`src/rtl/pc_pkg.sv`:
```
// Shared types and constants for the PC / fetch-control stage.
package pc_pkg;

  typedef enum logic [1:0] {IDLE, RUN, HALTED} fetch_state_t;

  // Default PC width, matched to the immediate/branch-target lookup table.
  localparam int PC_W_DEF = 12;
  // Relative branch offsets are 8-bit two's complement.
  localparam int OFF_W    = 8;

endpackage

```
`src/rtl/pc_next_calc.sv`:
```
// Combinational next-PC selection: hold, absolute/relative branch, or PC+1.
module pc_next_calc
  import pc_pkg::*;
#(
  parameter int PC_width = PC_W_DEF
) (
  input  logic [PC_width-1:0] pc_i,
  input  logic                hold_i,
  input  logic                branch_en_i,
  input  logic                branch_abs_i,
  input  logic [PC_width-1:0] target_i,
  output logic [PC_width-1:0] pc_next_o
);

  logic [PC_width-1:0] off_sext;

  // Only the low byte of target carries a relative offset; sums wrap naturally.
  assign off_sext = {{(PC_width-OFF_W){target_i[OFF_W-1]}}, target_i[OFF_W-1:0]};

  always_comb begin
    pc_next_o = pc_i + PC_width'(1);
    if (hold_i)
      pc_next_o = pc_i;
    else if (branch_en_i)
      pc_next_o = branch_abs_i ? target_i : (pc_i + off_sext);
  end

endmodule

```
`src/rtl/pc_fetch_ctrl.sv`:
```
// Program counter and fetch control: start/halt sequencing, branch flush, retire count.
module pc_fetch_ctrl
  import pc_pkg::*;
#(
  parameter int PC_width  = PC_W_DEF,
  parameter int CNT_width = 16
) (
  input  logic                 Clk,
  input  logic                 Reset,
  input  logic                 Start,
  input  logic                 branch_en,
  input  logic                 branch_abs,
  input  logic [PC_width-1:0]  target,
  input  logic                 stall,
  input  logic                 halt_req,
  output logic [PC_width-1:0]  PC,
  output logic                 fetch_valid,
  output logic                 flush,
  output logic                 Done,
  output logic [CNT_width-1:0] instr_count
);

  fetch_state_t         state_q, state_d;
  logic [PC_width-1:0]  pc_q, pc_d, pc_nxt;
  logic                 flush_q, flush_d;
  logic [CNT_width-1:0] cnt_q, cnt_d;

  pc_next_calc #(.PC_width(PC_width)) u_next (
    .pc_i         (pc_q),
    .hold_i       (halt_req | stall),
    .branch_en_i  (branch_en),
    .branch_abs_i (branch_abs),
    .target_i     (target),
    .pc_next_o    (pc_nxt)
  );

  always_ff @(posedge Clk) begin
    if (Reset) begin
      state_q <= IDLE;
      pc_q    <= '0;
      flush_q <= 1'b0;
      cnt_q   <= '0;
    end else begin
      state_q <= state_d;
      pc_q    <= pc_d;
      flush_q <= flush_d;
      cnt_q   <= cnt_d;
    end
  end

  always_comb begin
    state_d = state_q;
    pc_d    = pc_q;
    flush_d = 1'b0;
    cnt_d   = cnt_q;
    case (state_q)
      IDLE: begin
        pc_d = '0;
        if (Start) begin
          state_d = RUN;
          cnt_d   = '0;
        end
      end
      RUN: begin
        pc_d = pc_nxt;
        // The halt instruction itself retires; the count sticks at all-ones.
        if (!stall && cnt_q != '1)
          cnt_d = cnt_q + CNT_width'(1);
        flush_d = branch_en && !halt_req && !stall;
        if (halt_req)
          state_d = HALTED;
      end
      HALTED: begin
        if (Start) begin
          state_d = RUN;
          pc_d    = '0;
          cnt_d   = '0;
        end
      end
      default: state_d = IDLE;
    endcase
  end

  assign PC          = pc_q;
  assign flush       = flush_q;
  assign Done        = (state_q == HALTED);
  assign instr_count = cnt_q;
  assign fetch_valid = (state_q == RUN) && !stall;

endmodule

```
`config.mk`:
```
export PLATFORM = ihp-sg13g2
export DESIGN_NAME = pc_fetch_ctrl
export DESIGN_NICKNAME = d
export VERILOG_FILES = /design/src/rtl/pc_pkg.sv /design/src/rtl/pc_next_calc.sv /design/src/rtl/pc_fetch_ctrl.sv
export SDC_FILE = /design/constraint.sdc
export NUM_CORES = 1
export LEC_CHECK = 0
export BUFFER_PORTS_ARGS = -buffer_cell sg13g2_buf_4
export CORE_ASPECT_RATIO = 0.6
export CORE_MARGIN = 20
export CORE_UTILIZATION = 40
export CTS_BUF_LIST = sg13g2_buf_4
export CTS_CLUSTER_SIZE = 6
export DETAILED_ROUTE_END_ITERATION = 16
export GPL_ROUTABILITY_DRIVEN = 1
export PLACE_DENSITY_LB_ADDON = 0.05
export SYNTH_ARGS = -nofsm -noshare
export SYNTH_HDL_FRONTEND = slang
export SYNTH_HIERARCHICAL = 1
export SYNTH_SLANG_ARGS = --single-unit
export TNS_END_PERCENT = 20
```
`constraint.sdc`:
```
create_clock -name Clk -period 1.9 [get_ports Clk]
set_input_delay 0 -clock Clk [delete_from_list [all_inputs] [get_ports Clk]]
set_output_delay 0 -clock Clk [all_outputs]
set_load 0.02 [all_outputs]
```
`ihp-sg13g2_excerpts/config.mk`:
```
# From ihp-sg13g2/config.mk (excerpt)
# A value set with ?= is a default, which the design's own settings replace.
export DONT_USE_CELLS += \
sg13g2_lgcp_1 \
sg13g2_sighold \
sg13g2_slgcp_1 \
sg13g2_dfrbp_2
export CORE_MARGIN ?= 17.5
export PLACE_DENSITY ?= 0.65
export MIN_ROUTING_LAYER    ?= Metal2
export MAX_ROUTING_LAYER    ?= Metal5
```
`ihp-sg13g2_excerpts/tech.lef`:
```
# From ihp-sg13g2/lef/sg13g2_tech.lef (excerpt)
LAYER Metal1
  TYPE ROUTING ;
  DIRECTION HORIZONTAL ;
  PITCH 0.42 ;
  WIDTH 0.16 ;
END Metal1
LAYER Metal2
  TYPE ROUTING ;
  DIRECTION VERTICAL ;
  PITCH 0.48 ;
  WIDTH 0.20 ;
END Metal2
LAYER Metal3
  TYPE ROUTING ;
  DIRECTION HORIZONTAL ;
  PITCH 0.42 ;
  WIDTH 0.20 ;
END Metal3
LAYER Metal4
  TYPE ROUTING ;
  DIRECTION VERTICAL ;
  PITCH 0.48 ;
  WIDTH 0.20 ;
END Metal4
LAYER Metal5
  TYPE ROUTING ;
  DIRECTION HORIZONTAL ;
  PITCH 0.42 ;
  WIDTH 0.20 ;
END Metal5
# From ihp-sg13g2/lef/sg13g2_stdcell.lef (excerpt)
SITE CoreSite
  CLASS CORE ;
  SIZE 0.48 BY 3.78 ;
END CoreSite
```
`ihp-sg13g2_excerpts/setRC.tcl`:
```
# From ihp-sg13g2/setRC.tcl (excerpt)
# kohm/um and pF/um, for estimates until the routed wires are extracted.
set_layer_rc -layer Metal2 -resistance 2.53519E-03 -capacitance 1.69121E-04
set_layer_rc -layer Metal3 -resistance 1.54329E-03 -capacitance 1.82832E-04
set_layer_rc -layer Metal4 -resistance 6.31424E-04 -capacitance 1.66454E-04
set_layer_rc -layer Metal5 -resistance 6.84051E-04 -capacitance 8.57431E-05
set_wire_rc -signal -resistance 2.07259E-03 -capacitance 1.73072E-04
set_wire_rc -clock -resistance 2.48603E-03 -capacitance 1.44812E-04
```
`ihp-sg13g2_excerpts/cells.lib`:
```
/* Parts of the Liberty data used for synthesis and timing (excerpt, values as in the source). It
   holds, for a selection of cell families, the type with the most total area after synthesis of the
   first run. It also covers part of the worst setup path after synthesis of the first run. Some of
   that path's arcs have their delay table, in full. Other cells, attributes and tables are omitted.
   */
/* ihp-sg13g2/lib/sg13g2_stdcell_typ_1p20V_25C.lib */
library (sg13g2_stdcell_typ_1p20V_25C) {
  delay_model : table_lookup;
  capacitive_load_unit (1,pf);
  leakage_power_unit : "1pW";
  time_unit : "1ns";
  voltage_unit : "1V";
  input_threshold_pct_fall : 50;
  input_threshold_pct_rise : 50;
  nom_temperature : 25;
  nom_voltage : 1.2;
  output_threshold_pct_fall : 50;
  output_threshold_pct_rise : 50;
  slew_lower_threshold_pct_fall : 20;
  slew_lower_threshold_pct_rise : 20;
  slew_upper_threshold_pct_fall : 80;
  slew_upper_threshold_pct_rise : 80;
  operating_conditions (sg13g2_stdcell_typ_1p20V_25C) {
    process : 1;
    temperature : 25;
    voltage : 1.2;
  }
  lu_table_template (TIMING_DELAY_7x7ds1) {
    variable_1 : input_net_transition;
    variable_2 : total_output_net_capacitance;
  }
  cell (sg13g2_a21oi_1) {
    area : 9.072;
    cell_leakage_power : 114.477;
    pin (Y) {
      direction : "output";
      function : "!((A1*A2)+B1)";
    }
    pin (A1) {
      direction : "input";
      capacitance : 0.00301392;
    }
    pin (A2) {
      direction : "input";
      capacitance : 0.00304949;
    }
    pin (B1) {
      direction : "input";
      capacitance : 0.00287829;
    }
  }
  cell (sg13g2_buf_8) {
    area : 23.5872;
    pin (X) {
      direction : "output";
      function : "A";
      timing () {
        related_pin : "A";
        timing_sense : positive_unate;
        timing_type : combinational;
        cell_rise (TIMING_DELAY_7x7ds1) {
          index_1 ("0.0186, 0.0966, 0.174, 0.3294, 0.6408, 1.263, 2.5074");
          index_2 ("0.001, 0.1872, 0.312, 0.5184, 0.864, 1.44, 2.4");
          values ( \
            "0.0558704, 0.128711, 0.172578, 0.244419, 0.365035, 0.565099, 0.898737", \
            "0.0936785, 0.167695, 0.211413, 0.283443, 0.403843, 0.604508, 0.938082", \
            "0.118276, 0.194256, 0.23788, 0.309986, 0.430223, 0.630608, 0.964049", \
            "0.153844, 0.234287, 0.277558, 0.348997, 0.468887, 0.668695, 1.00243", \
            "0.202884, 0.292883, 0.335451, 0.406911, 0.526009, 0.725633, 1.05896", \
            "0.269509, 0.377137, 0.419155, 0.489546, 0.608051, 0.806617, 1.13888", \
            "0.359444, 0.487487, 0.536873, 0.606497, 0.725066, 0.923544, 1.25452" \
          );
        }
      }
    }
    pin (A) {
      direction : "input";
      capacitance : 0.00856578;
    }
  }
  cell (sg13g2_dfrbpq_1) {
    area : 48.9888;
    cell_leakage_power : 510.516;
    pin (Q) {
      direction : "output";
      function : "IQ";
      timing () {
        related_pin : "CLK";
        timing_sense : non_unate;
        timing_type : rising_edge;
        cell_rise (TIMING_DELAY_7x7ds1) {
          index_1 ("0.0186, 0.0966, 0.174, 0.3294, 0.6408, 1.263, 2.5074");
          index_2 ("0.001, 0.0234, 0.039, 0.0648, 0.108, 0.18, 0.3");
          values ( \
            "0.156312, 0.221556, 0.264872, 0.336742, 0.456284, 0.655461, 0.98727", \
            "0.193883, 0.259702, 0.303134, 0.374646, 0.494267, 0.693571, 1.02603", \
            "0.219552, 0.28525, 0.328671, 0.400172, 0.519756, 0.718981, 1.05283", \
            "0.258003, 0.323679, 0.367198, 0.438686, 0.558207, 0.75734, 1.0894", \
            "0.313349, 0.378983, 0.422406, 0.494019, 0.613563, 0.812697, 1.14462", \
            "0.389671, 0.455303, 0.498808, 0.570266, 0.689911, 0.889149, 1.22102", \
            "0.492522, 0.55849, 0.601935, 0.673454, 0.793027, 0.992345, 1.32417" \
          );
        }
      }
    }
    pin (CLK) {
      direction : "input";
      capacitance : 0.00276968;
    }
    pin (D) {
      direction : "input";
      capacitance : 0.00141962;
    }
    pin (RESET_B) {
      direction : "input";
      capacitance : 0.00508666;
    }
    ff (IQ,IQN) {
      clear : "RESET_B'";
      clocked_on : "CLK";
      next_state : "D";
    }
  }
  cell (sg13g2_nor2_1) {
    area : 7.2576;
    cell_leakage_power : 82.9235;
    pin (Y) {
      direction : "output";
      function : "!(A+B)";
    }
    pin (A) {
      direction : "input";
      capacitance : 0.00304068;
    }
    pin (B) {
      direction : "input";
      capacitance : 0.00291906;
    }
  }
  cell (sg13g2_nor3_1) {
    area : 9.072;
    pin (Y) {
      direction : "output";
      function : "!(A+B+C)";
      timing () {
        related_pin : "B";
        timing_sense : negative_unate;
        timing_type : combinational;
        cell_rise (TIMING_DELAY_7x7ds1) {
          index_1 ("0.0186, 0.0966, 0.174, 0.3294, 0.6408, 1.263, 2.5074");
          index_2 ("0.001, 0.0234, 0.039, 0.0648, 0.108, 0.18, 0.3");
          values ( \
            "0.0713288, 0.270165, 0.406929, 0.632144, 1.00944, 1.63824, 2.68612", \
            "0.0964829, 0.298894, 0.436026, 0.66196, 1.03993, 1.66866, 2.71678", \
            "0.112423, 0.325133, 0.462346, 0.688677, 1.06671, 1.69619, 2.74478", \
            "0.133441, 0.375226, 0.51581, 0.743072, 1.12124, 1.75103, 2.80035", \
            "0.161297, 0.45986, 0.614888, 0.851935, 1.23404, 1.86441, 2.91316", \
            "0.203621, 0.587076, 0.772111, 1.03961, 1.44614, 2.08793, 3.13766", \
            "0.268895, 0.768212, 1.00489, 1.33168, 1.80298, 2.50073, 3.58586" \
          );
        }
      }
    }
    pin (A) {
      direction : "input";
      capacitance : 0.00301098;
    }
    pin (B) {
      direction : "input";
      capacitance : 0.00302226;
    }
    pin (C) {
      direction : "input";
      capacitance : 0.00289876;
    }
  }
  cell (sg13g2_o21ai_1) {
    area : 9.072;
    cell_leakage_power : 126.64;
    pin (Y) {
      direction : "output";
      function : "!((A1+A2)*B1)";
    }
    pin (A1) {
      direction : "input";
      capacitance : 0.00337155;
    }
    pin (A2) {
      direction : "input";
      capacitance : 0.0033406;
    }
    pin (B1) {
      direction : "input";
      capacitance : 0.00320963;
    }
  }
}
```
# The excerpt's cells in the synthesized netlist of the first run
synth_cell_usage:
  columns: ["cell", "count", "area_um2"]
  rows:
  - ["dfrbpq_1", 31, 1518.7]
  - ["o21ai_1", 55, 499.0]
  - ["a21oi_1", 37, 335.7]
  - ["nor2_1", 37, 268.5]
  - ["nor3_1", 17, 154.2]
  - ["buf_8", 1, 23.6]
  - ["types not in the excerpt (28)", 231, 2316.2]
  - ["all cells", 409, 5115.8]

# Slew, load and delay along the worst setup path after synthesis of the first run
# No wires, ideal clock.
synth_launch:
  kind: "register to register"
  launch_clk_at_ns: 0.0000
synth_arcs:
  columns: ["cell", "pins", "edge_in_out", "input_transition_ns", "fanout", "output_load_pF", "arc_delay_ns"]
  rows:
  - ["dfrbpq_1", "CLK->Q", "rise->rise", 0.0000, 3, 0.0318, 0.2357]
  - ["buf_8", "A->X", "rise->rise", 0.1367, 9, 0.0266, 0.1167]
  - ["nand4_1", "C->Y", "rise->fall", 0.0321, 5, 0.0199, 0.2341]
  - ["nor4_2", "B->Y", "fall->rise", 0.2620, 4, 0.0146, 0.2475]
  - ["mux2_2", "S->X", "rise->fall", 0.1975, 4, 0.0116, 0.2376]
  - ["nand4_1", "C->Y", "fall->rise", 0.0497, 1, 0.0031, 0.0524]
  - ["a21oi_1", "A2->Y", "rise->fall", 0.0506, 1, 0.0030, 0.0644]
  - ["nor3_1", "B->Y", "fall->rise", 0.0418, 1, 0.0031, 0.0974]
  - ["a22oi_1", "A1->Y", "rise->fall", 0.0838, 1, 0.0028, 0.0793]
  - ["inv_1", "A->Y", "fall->rise", 0.0740, 1, 0.0014, 0.0357]
synth_capture:
  arrival_ns: 1.4008
  required_ns: 1.7824
  path_slack_ns: 0.3816

==> results of run 1 <==
cell families after synthesis:
group	after synthesis	synth area share (%)
buf+inv	55	7.625
simple gates	180	33.34
compound gates	129	24.88
mux	8	2.908
flops	31	29.69
other cells	1	0.1419
xor+xnor	5	1.419
state kept, by name (all words and copies together) (netlist names):
| register | count |
|---|---|
| PC | 12 |
| flush | 1 |
| instr_count | 16 |
| state_q | 2 |
what timing repair did:
action / CTS / global route
hold buffers: 4 / 0
endpoints found under the hold margin: 3 / 0
setup buffers: 0 / 0
worst max-delay path, cell delays in order (launching register included):
cell and delay [ns]:
dfrbpq_1 0.24, nand4_1 0.35, nor4_2 0.31, mux2_2 0.26
nand4_1 0.06, a21oi_1 0.07, nor3_1 0.13, a22oi_1 0.10
inv_1 0.04
per-layer routing:
metal   GRT usage, %  part of all wire [%]
Metal3         15.09                    56
Metal4             0                   1.3
Metal2         14.58                    42
Metal5             0                  0.16
layout by cell type, fill, tap and decap left out, types with 6 or more instances in the layout:
cell       n
nand4_1   16
a21oi_1   37
dfrbpq_1  31
inv_1     34
tiehi     31
nand2_1   30
mux2_1     6
nor2_1    37
o21ai_1   55
buf_4     58
nor3_1    17
a22oi_1   22
a21o_1    10
nor4_1     6
buf_1     34
and2_1     7
nand3_1   26
nand2b_1   7
where the power goes:
group          total (mW)  switching [mW]  internal [mW]
sequential          0.896         0.00580          0.890
combinational       0.187           0.115         0.0719
clock               0.341           0.166          0.175
total                1.42           0.286           1.14
synth_stat cells (6+ instances only):
cell type and count:
o21ai_1 55, a21oi_1 37, nor2_1 37, inv_1 33
dfrbpq_1 31, nand2_1 30, nand3_1 26, a22oi_1 22
nor3_1 17, nand4_1 16, buf_1 11, a21o_1 10
and2_1 7, buf_2 7, nand2b_1 7, mux2_1 6
nor4_1 6
area by class of cell:
cell class | count | area (µm²) | area share (%)
Clock buffer | 9 | 130.6 | 2.076
Multi-Input combinational cell | 322 | 3201 | 50.87
Tie cell | 31 | 225.0 | 3.576
Sequential cell | 31 | 1519 | 24.13
Inverter | 33 | 179.6 | 2.855
Clock inverter | 1 | 5.443 | 0.08651
Timing Repair Buffer | 88 | 1032 | 16.41
worst paths after layout:
path / cells past startpoint / slack, ns / startpoint / end
setup / recovery: 8 / 0.24 / PC[0] / PC[11]
hold / removal: 3 / 0.03 / stall / instr_count[14]
setup reg to reg: 8 / 0.24 / PC[0] / PC[11]
hold reg to reg: 2 / 0.34 / instr_count[10] / instr_count[10]
metrics by stage:
stage | setup WS, ns | total power, mW | util (%)
after detailed placement | 0.2809 | 1.083 | 50.36
after floorplan | 0.3816 | 1.017 | -
after CTS | 0.2662 | 1.432 | 52.03
after global placement | 0.3449 | 1.083 | 50.36
after global routing | 0.08979 | 1.479 | 52.03
final | 0.2359 | 1.423 | 52.03
==> metrics.md, run 1 <==
| Metric | Value |
|---|---|
| Status | completed |
| Worst Setup Path Type | flip-flop to flip-flop |
| Via count | 3304 |
| CP Launch Type | flip-flop |
| WP data required | 2.01 ns |
| First-pass GRT wire length | between 20000 and 25000 µm |
| Initial Util | between 40% and 50% |
| Gr ovfl total | 0 |
| Peak Freq | about 0.6 GHz |
| Placed inst area | 6091 µm² |
| Max VDD drop | approximately 4600 µV |
| PortBufs | about 50 |
| Core area | 12090 µm² |
| Crit path arrival time | 1.77 ns |
| H-tree depth | 3 |
| Vias in the first global route | around 3400 |
| Well tap count | 0 |
| Yosys top cell by area | dfrbpq_1 |
| Hold Vio Cnt, Final | 0 |
| Wire length per cell | roughly 25 µm |
| Slew @ Worst Pin | between 0.3 and 0.4 ns |
| Synthesized cell area | 5117 µm² |
| Setup Viol. Count Final | 0 |
| Max FO, Critical Path | 6 |
| Ys Warns | 4 |
| Fillers | between 700 and 800 |
| First drt pass iteration count | 4 |
| WL Metal3 | approximately 7300 µm |
| Tmin final | approximately 1.7 ns |
| Proportion of layout cells with a drive suffix above 1 | a little over an eighth |
| Share of the synthesized area in the top cell type | between 20% and 30% |
| MaxCap Viol Count | 0 |
| Hold WC Path Type | primary input to flip-flop |
| Drt first-iter violations | roughly 130 |
| All-Layer GR Usage | between 7 and 8% |
| Pins over their fanout limit | 0 |
| Seq/Total Area, Yosys | between 20% and 30% |
| Synth top area cells | dfrbpq_1 (30%), o21ai_1 (9.8%), a21oi_1 (6.6%) |
| Synthesized instance count | between 400 and 500 |
| Rel. slew slack | between 80 and 90% |
| Routed WL | approximately 13000 µm |
| Slew Viols, Final | 0 |
| Hold_ws | around 0.029 ns |
| Fin cells | approximately 520 |
| Placed Cells incl. Taps | between 500 and 600 |
| Post-CTS Resized | 0 |
| Setup_tns | 0 ns |
| Critical path endpoint category | flip-flop |
| Syn_area_per_cell | 12.51 µm² |
| Post-route DRC violation count | 0 |
| Post-synthesis sequential element count | 31 |
| Via density | ~6.4 |
| CTS buffer count | 9 |
| Layout area overhead | 22.98% |
| Clock root cell | buf_4 |
| Nets@finish | between 500 and 600 |
| RSZ-0062 raised after global routing | no |
| Synth Flop Type | dfrbpq_1 |
| Largest net degree at the start of global routing | 9 |
| Antenna violations before repair | 0 |
| Worst-Skew Late Latency | 0.23 ns |
| Reg clk slew, reported paths | roughly 0.040 ns |
| Total length of routed Metal4 wires | between 150 and 200 µm |
| Largest buffer count on any clock path | 2 |
| Finished layout cell area | around 6300 µm² |
| CTS tree | done |
| Site row count | 22 |
| Post-DP HPWL | ~10000 µm |
| DIE WIDTH | ~190 µm |
| Synth unique cells | 34 |
| Final ANT Viol Nets | 0 |
| Die Ht | 127.6 µm |
| Period Utilization, post-route | between 80% and 90% |
| Gpl congestion | roughly 0.50 |
| IO Pins | 50 |
| WL Metal2 | around 5400 µm |
| Power Density | 226.1 nW/µm² |
| Die area | between 20000 and 25000 µm² |
| Ant diodes | 0 |
| Static Leak | roughly 380 nW |
| CTS sink count | 31 |
| Setup Skew | between 0.008 and 0.009 ns |
(Power assumes the default switching activity.)
==> run 2, diff against run 1 <==
CORE_ASPECT_RATIO = unset   (was 0.6)
==> metrics.md, run 2 (synthesis results as in run 1) <==
| Metric | Value |
|---|---|
| Crit path top cell by count | nand4_1 |
| Rel. slew slack | 84.30% |
| Fin cells | slightly above 500 |
| Placed Cells incl. Taps | about 500 |
| First drt pass iteration count | 4 |
| Setup_tns | 0 ns |
| CP Launch Type | flip-flop |
| CTS sink count | 31 |
| Hold_ws | around 0.031 ns |
| H-tree depth | 3 |
| Worst-Skew Late Latency | 0.22 ns |
| Number of cells on the critical path | 8 |
| Max FO, Critical Path | 8 |
| Largest net degree at the start of global routing | 9 |
| Vias in the first global route | 3141 |
| Critical path endpoint category | flip-flop |
| Worst Setup Path Type | flip-flop to flip-flop |
| Nets@finish | ~540 |
| Register area | 1519 µm² |
| Post-route DRC violation count | 0 |
| Largest buffer count on any clock path | 2 |
| Crit-path max cell delay | 0.32 ns |
| Final ANT Viol Nets | 0 |
| Post-layout util | approximately half |
| R2r setup slk | 0.31 ns |
| Ant diodes | 0 |
| Hold path start | stall |
| Worst-path cell chain | nand4_1 > nor4_2 > mux2_2 > nand4_1 > a21oi_1 > nor3_1 > a22oi_1 > inv_1 |
| Power Density | 224.1 nW/µm² |
| Core area | 12370 µm² |
| Via density | approximately 6.2 |
| PortBufs | approximately 50 |
| Post-CTS setup buffers | 0 |
| Crit path arrival time | about 1.7 ns |
| Most frequent cells in the layout | buf_4 (58), o21ai_1 (55), nor2_1 (37), a21oi_1 (37), buf_1 (36) |
| Setup Viol. Count Final | 0 |
| Initial Util | 41.38% |
| Hold WC Path Type | primary input to flip-flop |
| Hold Vio Cnt, Final | 0 |
| Fillers | between 700 and 800 |
| Status | completed |
| CTS buffer count | 9 |
| Via count | about 3200 |
| Proportion of layout cells with a drive suffix above 1 | 13.15% |
| Slew @ Worst Pin | slightly below 0.4 ns |
| Total power draw | between 1 and 1.5 mW |
| RSZ-0062 raised after global routing | no |
| MaxCap Viol Count | 0 |
| DIE WIDTH | between 150 and 200 µm |
| Hold Path Sink | instr_count[14] |
| Max reg flops | 16 |
| Max VDD drop | approximately 3000 µV |
| Reg clk slew, reported paths | roughly 0.040 ns |
| Tmin final | 1.585 ns |
| Die Ht | around 150 µm |
| Slew Viols, Final | 0 |
| R2R depth | 8 |
| Die area | approximately 23000 µm² |
| Gr ovfl total | 0 |
| CP max stage cell | nand4_1 |
| WL Metal3 | approximately 5800 µm |
| First-pass GRT wire length | about 20000 µm |
| Antenna violations before repair | 0 |
| Site row count | 29 |
| Routed WL | between 10000 and 15000 µm |
| CP delay by family, top | simple AND/OR/NAND/NOR gates |
| Wire length per cell | 23.66 µm |
| All-Layer GR Usage | 7.212% |
| Clock root cell | buf_4 |
| Layout area overhead | 23.26% |
| Well tap count | 0 |
| Area occupied by multi-input gates | about 3200 µm² |
| Gpl congestion | 0.4909 |
| Total length of routed Metal4 wires | roughly 360 µm |
| CTS tree | done |
| Post-DP HPWL | 9753 µm |
| WP data required | ~2 ns |
| Period Utilization, post-route | 83.45% |
| IO Pins | 50 |
| Most common cell after layout, fill and taps aside | buf_4 |
| Hold Crit Depth | 3 |
| Peak Freq | approximately 0.63 GHz |
| Pins over their fanout limit | 0 |
| Setup Skew | approximately 0.0061 ns |
| Reg2reg start | PC[1] |
| Static Leak | about 400 nW |
| Drt first-iter violations | 220 |
| WL Metal2 | 6116 µm |
| Critical R2R Capture | PC[11] |
| Buf+Inv Stages, Crit Path | 1 |
==> run 2: cell types whose count changed in the layout (fill, tap and decap cells not counted), sizes merged <==
| cell | before | now |
|---|---|---|
| buf | 93 | 95 |
==> run 2: worst register-to-register path, stage delays in order (launching register included) <==
cell,delay [ns]
dfrbpq_1,0.27
nand4_1,0.32
nor4_2,0.28
mux2_2,0.25
nand4_1,0.06
a21oi_1,0.07
nor3_1,0.11
a22oi_1,0.09
inv_1,0.04
==> run 2: metrics by stage <==
step	setup WS [ns]	cell area [µm²]
after floorplan	0.3816	5334
after global routing	0.1627	6307
after global placement	0.3615	6105
after CTS	0.3115	6307
after detailed placement	0.3218	6105
final	0.3145	6307
==> run 2: metal layers <==
metal	GRT usage, %	part of all wire, %	vias up
Metal1	-	-	1688
Metal4	0	3.0	0
Metal2	17.66	50	1446
Metal5	0	0	-
Metal3	11.87	47	79
==> run 2: repair_timing <==
item                                   4_1_cts  5_1_grt
gates resized for setup                      0        0
hold buffers                                 4        0
endpoints found under the hold margin        2        0
==> run 2: worst max-delay path by stage <==
stage                     start     end  slack [ns]
final                     PC[1]  PC[11]        0.31
after global routing      PC[1]  PC[11]        0.16
after CTS                 PC[1]  PC[11]        0.31
after detailed placement  PC[1]  PC[11]        0.32
after global placement    PC[1]  PC[10]        0.36
after floorplan           PC[1]  PC[11]        0.38
==> run 2: cell type report <==
class	count	share of cell area, %
multi-input cells	322	50.75
tie cells	31	3.567
inverters	33	2.848
repair buffers	90	16.60
clock buffers	9	2.071
flip-flops and latches	31	24.08
clock inverters	1	0.08631
==> run 2: power breakdown <==
group,switching [mW],internal (mW)
Clock,0.161,0.175
Combinational,0.109,0.0723
Sequential,0.00608,0.890
Total,0.276,1.14
==> run 3, diff against run 2 <==
ABC_AREA = 1   (was unset)
clock period = 1.6 ns   (was 1.9 ns; I/O delays follow)
==> metrics.md, run 3 <==
| Metric | Value |
|---|---|
| Status | finished with violations |
| Failing checks | negative setup slack |
| Gpl congestion | slightly below 0.5 |
| Setup Skew | roughly 0.0052 ns |
| Site row count | 27 |
| Share of the synthesized area in the top cell type | 32.98% |
| Largest net degree at the start of global routing | 9 |
| Ant diodes | 0 |
| Worst-Skew Late Latency | around 0.23 ns |
| Post-DP HPWL | between 7000 and 8000 µm |
| Synth top area cells | dfrbpq_1 (33%), nand2_1 (10%), inv_1 (7.0%) |
| Most common cell after layout, fill and taps aside | inv_1 |
| Post-synthesis sequential element count | 31 |
| Final ANT Viol Nets | 0 |
| Hold WC Path Type | primary input to flip-flop |
| Synthesized cell area | 4605 µm² |
| CTS tree | done |
| CTS sink count | 31 |
| Static Leak | 321.5 nW |
| MaxCap Viol Count | 0 |
| Rel. slew slack | about nine tenths |
| IO Pins | 50 |
| First drt pass iteration count | 4 |
| Seq/Total Area, Yosys | about a third |
| Ys Warns | 4 |
| Die Ht | 147.3 µm |
| Synthesized instance count | around 380 |
| PortBufs | about 50 |
| Slew Viols, Final | 0 |
| CP Launch Type | flip-flop |
| Initial Util | approximately 42% |
| Max reg flops | 16 |
| WL Metal2 | roughly 5600 µm |
| WP data required | roughly 1.7 ns |
| WL Metal3 | a little over 4000 µm |
| Post-layout util | 56.77% |
| CTS buffer count | 9 |
| Max VDD drop | 3273 µV |
| Gr ovfl total | 0 |
| Via density | roughly 5.2 |
| Period Utilization, post-route | 113.6% |
| Proportion of layout cells with a drive suffix above 1 | 22.86% |
| Yosys top cell by area | dfrbpq_1 |
| Slew @ Worst Pin | ~0.25 ns |
| RSZ-0062 raised after global routing | yes |
| Peak Freq | 0.5502 GHz |
| Wire length per cell | around 18 µm |
| Die area | ~22000 µm² |
| Routed WL | 9926 µm |
| Setup WS post-layout | -0.2177 ns |
| Core area | approximately 11000 µm² |
| Nets@finish | around 550 |
| Hold_ws | 0.04180 ns |
| Syn_area_per_cell | around 12 µm² |
| Largest buffer count on any clock path | 2 |
| Antenna violations before repair | 0 |
| Drt first-iter violations | ~160 |
| Tmin final | between 1.5 and 2 ns |
| Post-synth top cells | nand2_1 (65), inv_1 (59), dfrbpq_1 (31), nand3_1 (30), o21ai_1 (29) |
| Well tap count | 0 |
| All-Layer GR Usage | 6.293% |
| Reg clk slew, reported paths | ~0.040 ns |
| Worst Setup Path Type | flip-flop to flip-flop |
| Max FO, Critical Path | 4 |
| Setup Viol. Count Final | 4 |
| Layout area overhead | 34.67% |
| DIE WIDTH | 147.3 µm |
| Via count | 2788 |
| Clock root cell | buf_4 |
| Synth Flop Type | dfrbpq_1 |
| Vias in the first global route | roughly 2700 |
| Top-count cell post-synth | nand2_1 |
| Pins over their fanout limit | 0 |
| Total length of routed Metal4 wires | approximately 230 µm |
| Hold Vio Cnt, Final | 0 |
| Power Density | around 300 nW/µm² |
| Critical path endpoint category | flip-flop |
| H-tree depth | 3 |
| First-pass GRT wire length | about 16000 µm |
| Post-route DRC violation count | 0 |
| Most frequent cells in the layout | inv_1 (64), nand2_1 (62), buf_1 (61), buf_4 (60), tiehi (31) |
| Synth unique cells | 27 |
| Crit path arrival time | around 1.9 ns |
==> run 3: report_power, final <==
part	internal [mW]	switching (mW)
combinational	0.149	0.181
sequential	1.09	0.0196
clock	0.219	0.227
==> run 3: path summary, 6_finish.rpt <==
check                  from             end  slack, ns  depth (start not counted)
max                   PC[0]           PC[2]      -0.22                         20
min                   stall           flush       0.04                          3
max reg2reg           PC[0]           PC[2]      -0.22                         20
min reg2reg  instr_count[3]  instr_count[3]       0.31                          2
==> run 3: worst max-delay path: stages (launching register included) <==
cell,delay (ns)
dfrbpq_2,0.20
nand2_2,0.05
o21ai_1,0.14
buf_1,0.10
buf_1,0.07
buf_1,0.07
buf_1,0.08
buf_1,0.07
buf_1,0.06
buf_1,0.07
buf_1,0.07
buf_1,0.07
buf_1,0.08
buf_1,0.07
buf_1,0.07
buf_1,0.07
xnor2_1,0.06
a21o_1,0.11
a22oi_1,0.08
nand2_1,0.07
o21ai_1,0.04
==> run 3: cell type report <==
type / instances / area [µm²]
Inverter: 60 / 335.7
Clock buffer: 9 / 130.6
Sequential cell: 31 / 1530
Clock inverter: 7 / 38.10
Tie cell: 31 / 225.0
Fill cell: 670 / 4723
Timing Repair Buffer: 122 / 1317
Multi-Input combinational cell: 278 / 2625
==> run 3: per-layer routing <==
metal   track usage (%)  part of all wire (%)
Metal5                0                  0.34
Metal4                0                   2.3
Metal3            9.535                    41
Metal2            16.50                    57
==> run 3: repair_timing <==
item,4_1_cts,5_1_grt
setup buffers,5,19
hold buffers,4,0
hold endpoints to repair,6,0
pin swaps,6,11
setup endpoints to repair,3,20
gates resized for setup,7,9
==> run 3: cells by family after synthesis <==
family | count (synthesis) | synth area share, %
and+or+nand+nor | 186 | 35.35
AOI/OAI and AO/OA | 75 | 15.75
buffers and inverters | 72 | 10.40
DFF | 31 | 32.98
xor gates and xnor gates | 17 | 5.359
other | 1 | 0.1576
==> run 3: stage by stage <==
step	power (mW)	TNS (ns)	area (µm²)	cells	worst slack (ns)
after global routing	1.980	-2.733	6202	538	-0.3600
after global placement	1.426	-0.05028	5734	494	-0.03049
after detailed placement	1.428	-0.2131	5734	494	-0.08942
after CTS	1.893	-0.03183	6026	519	-0.03183
after floorplan	1.317	-1.624	4839	412	-0.1209
final	1.885	-0.3586	6202	538	-0.2177
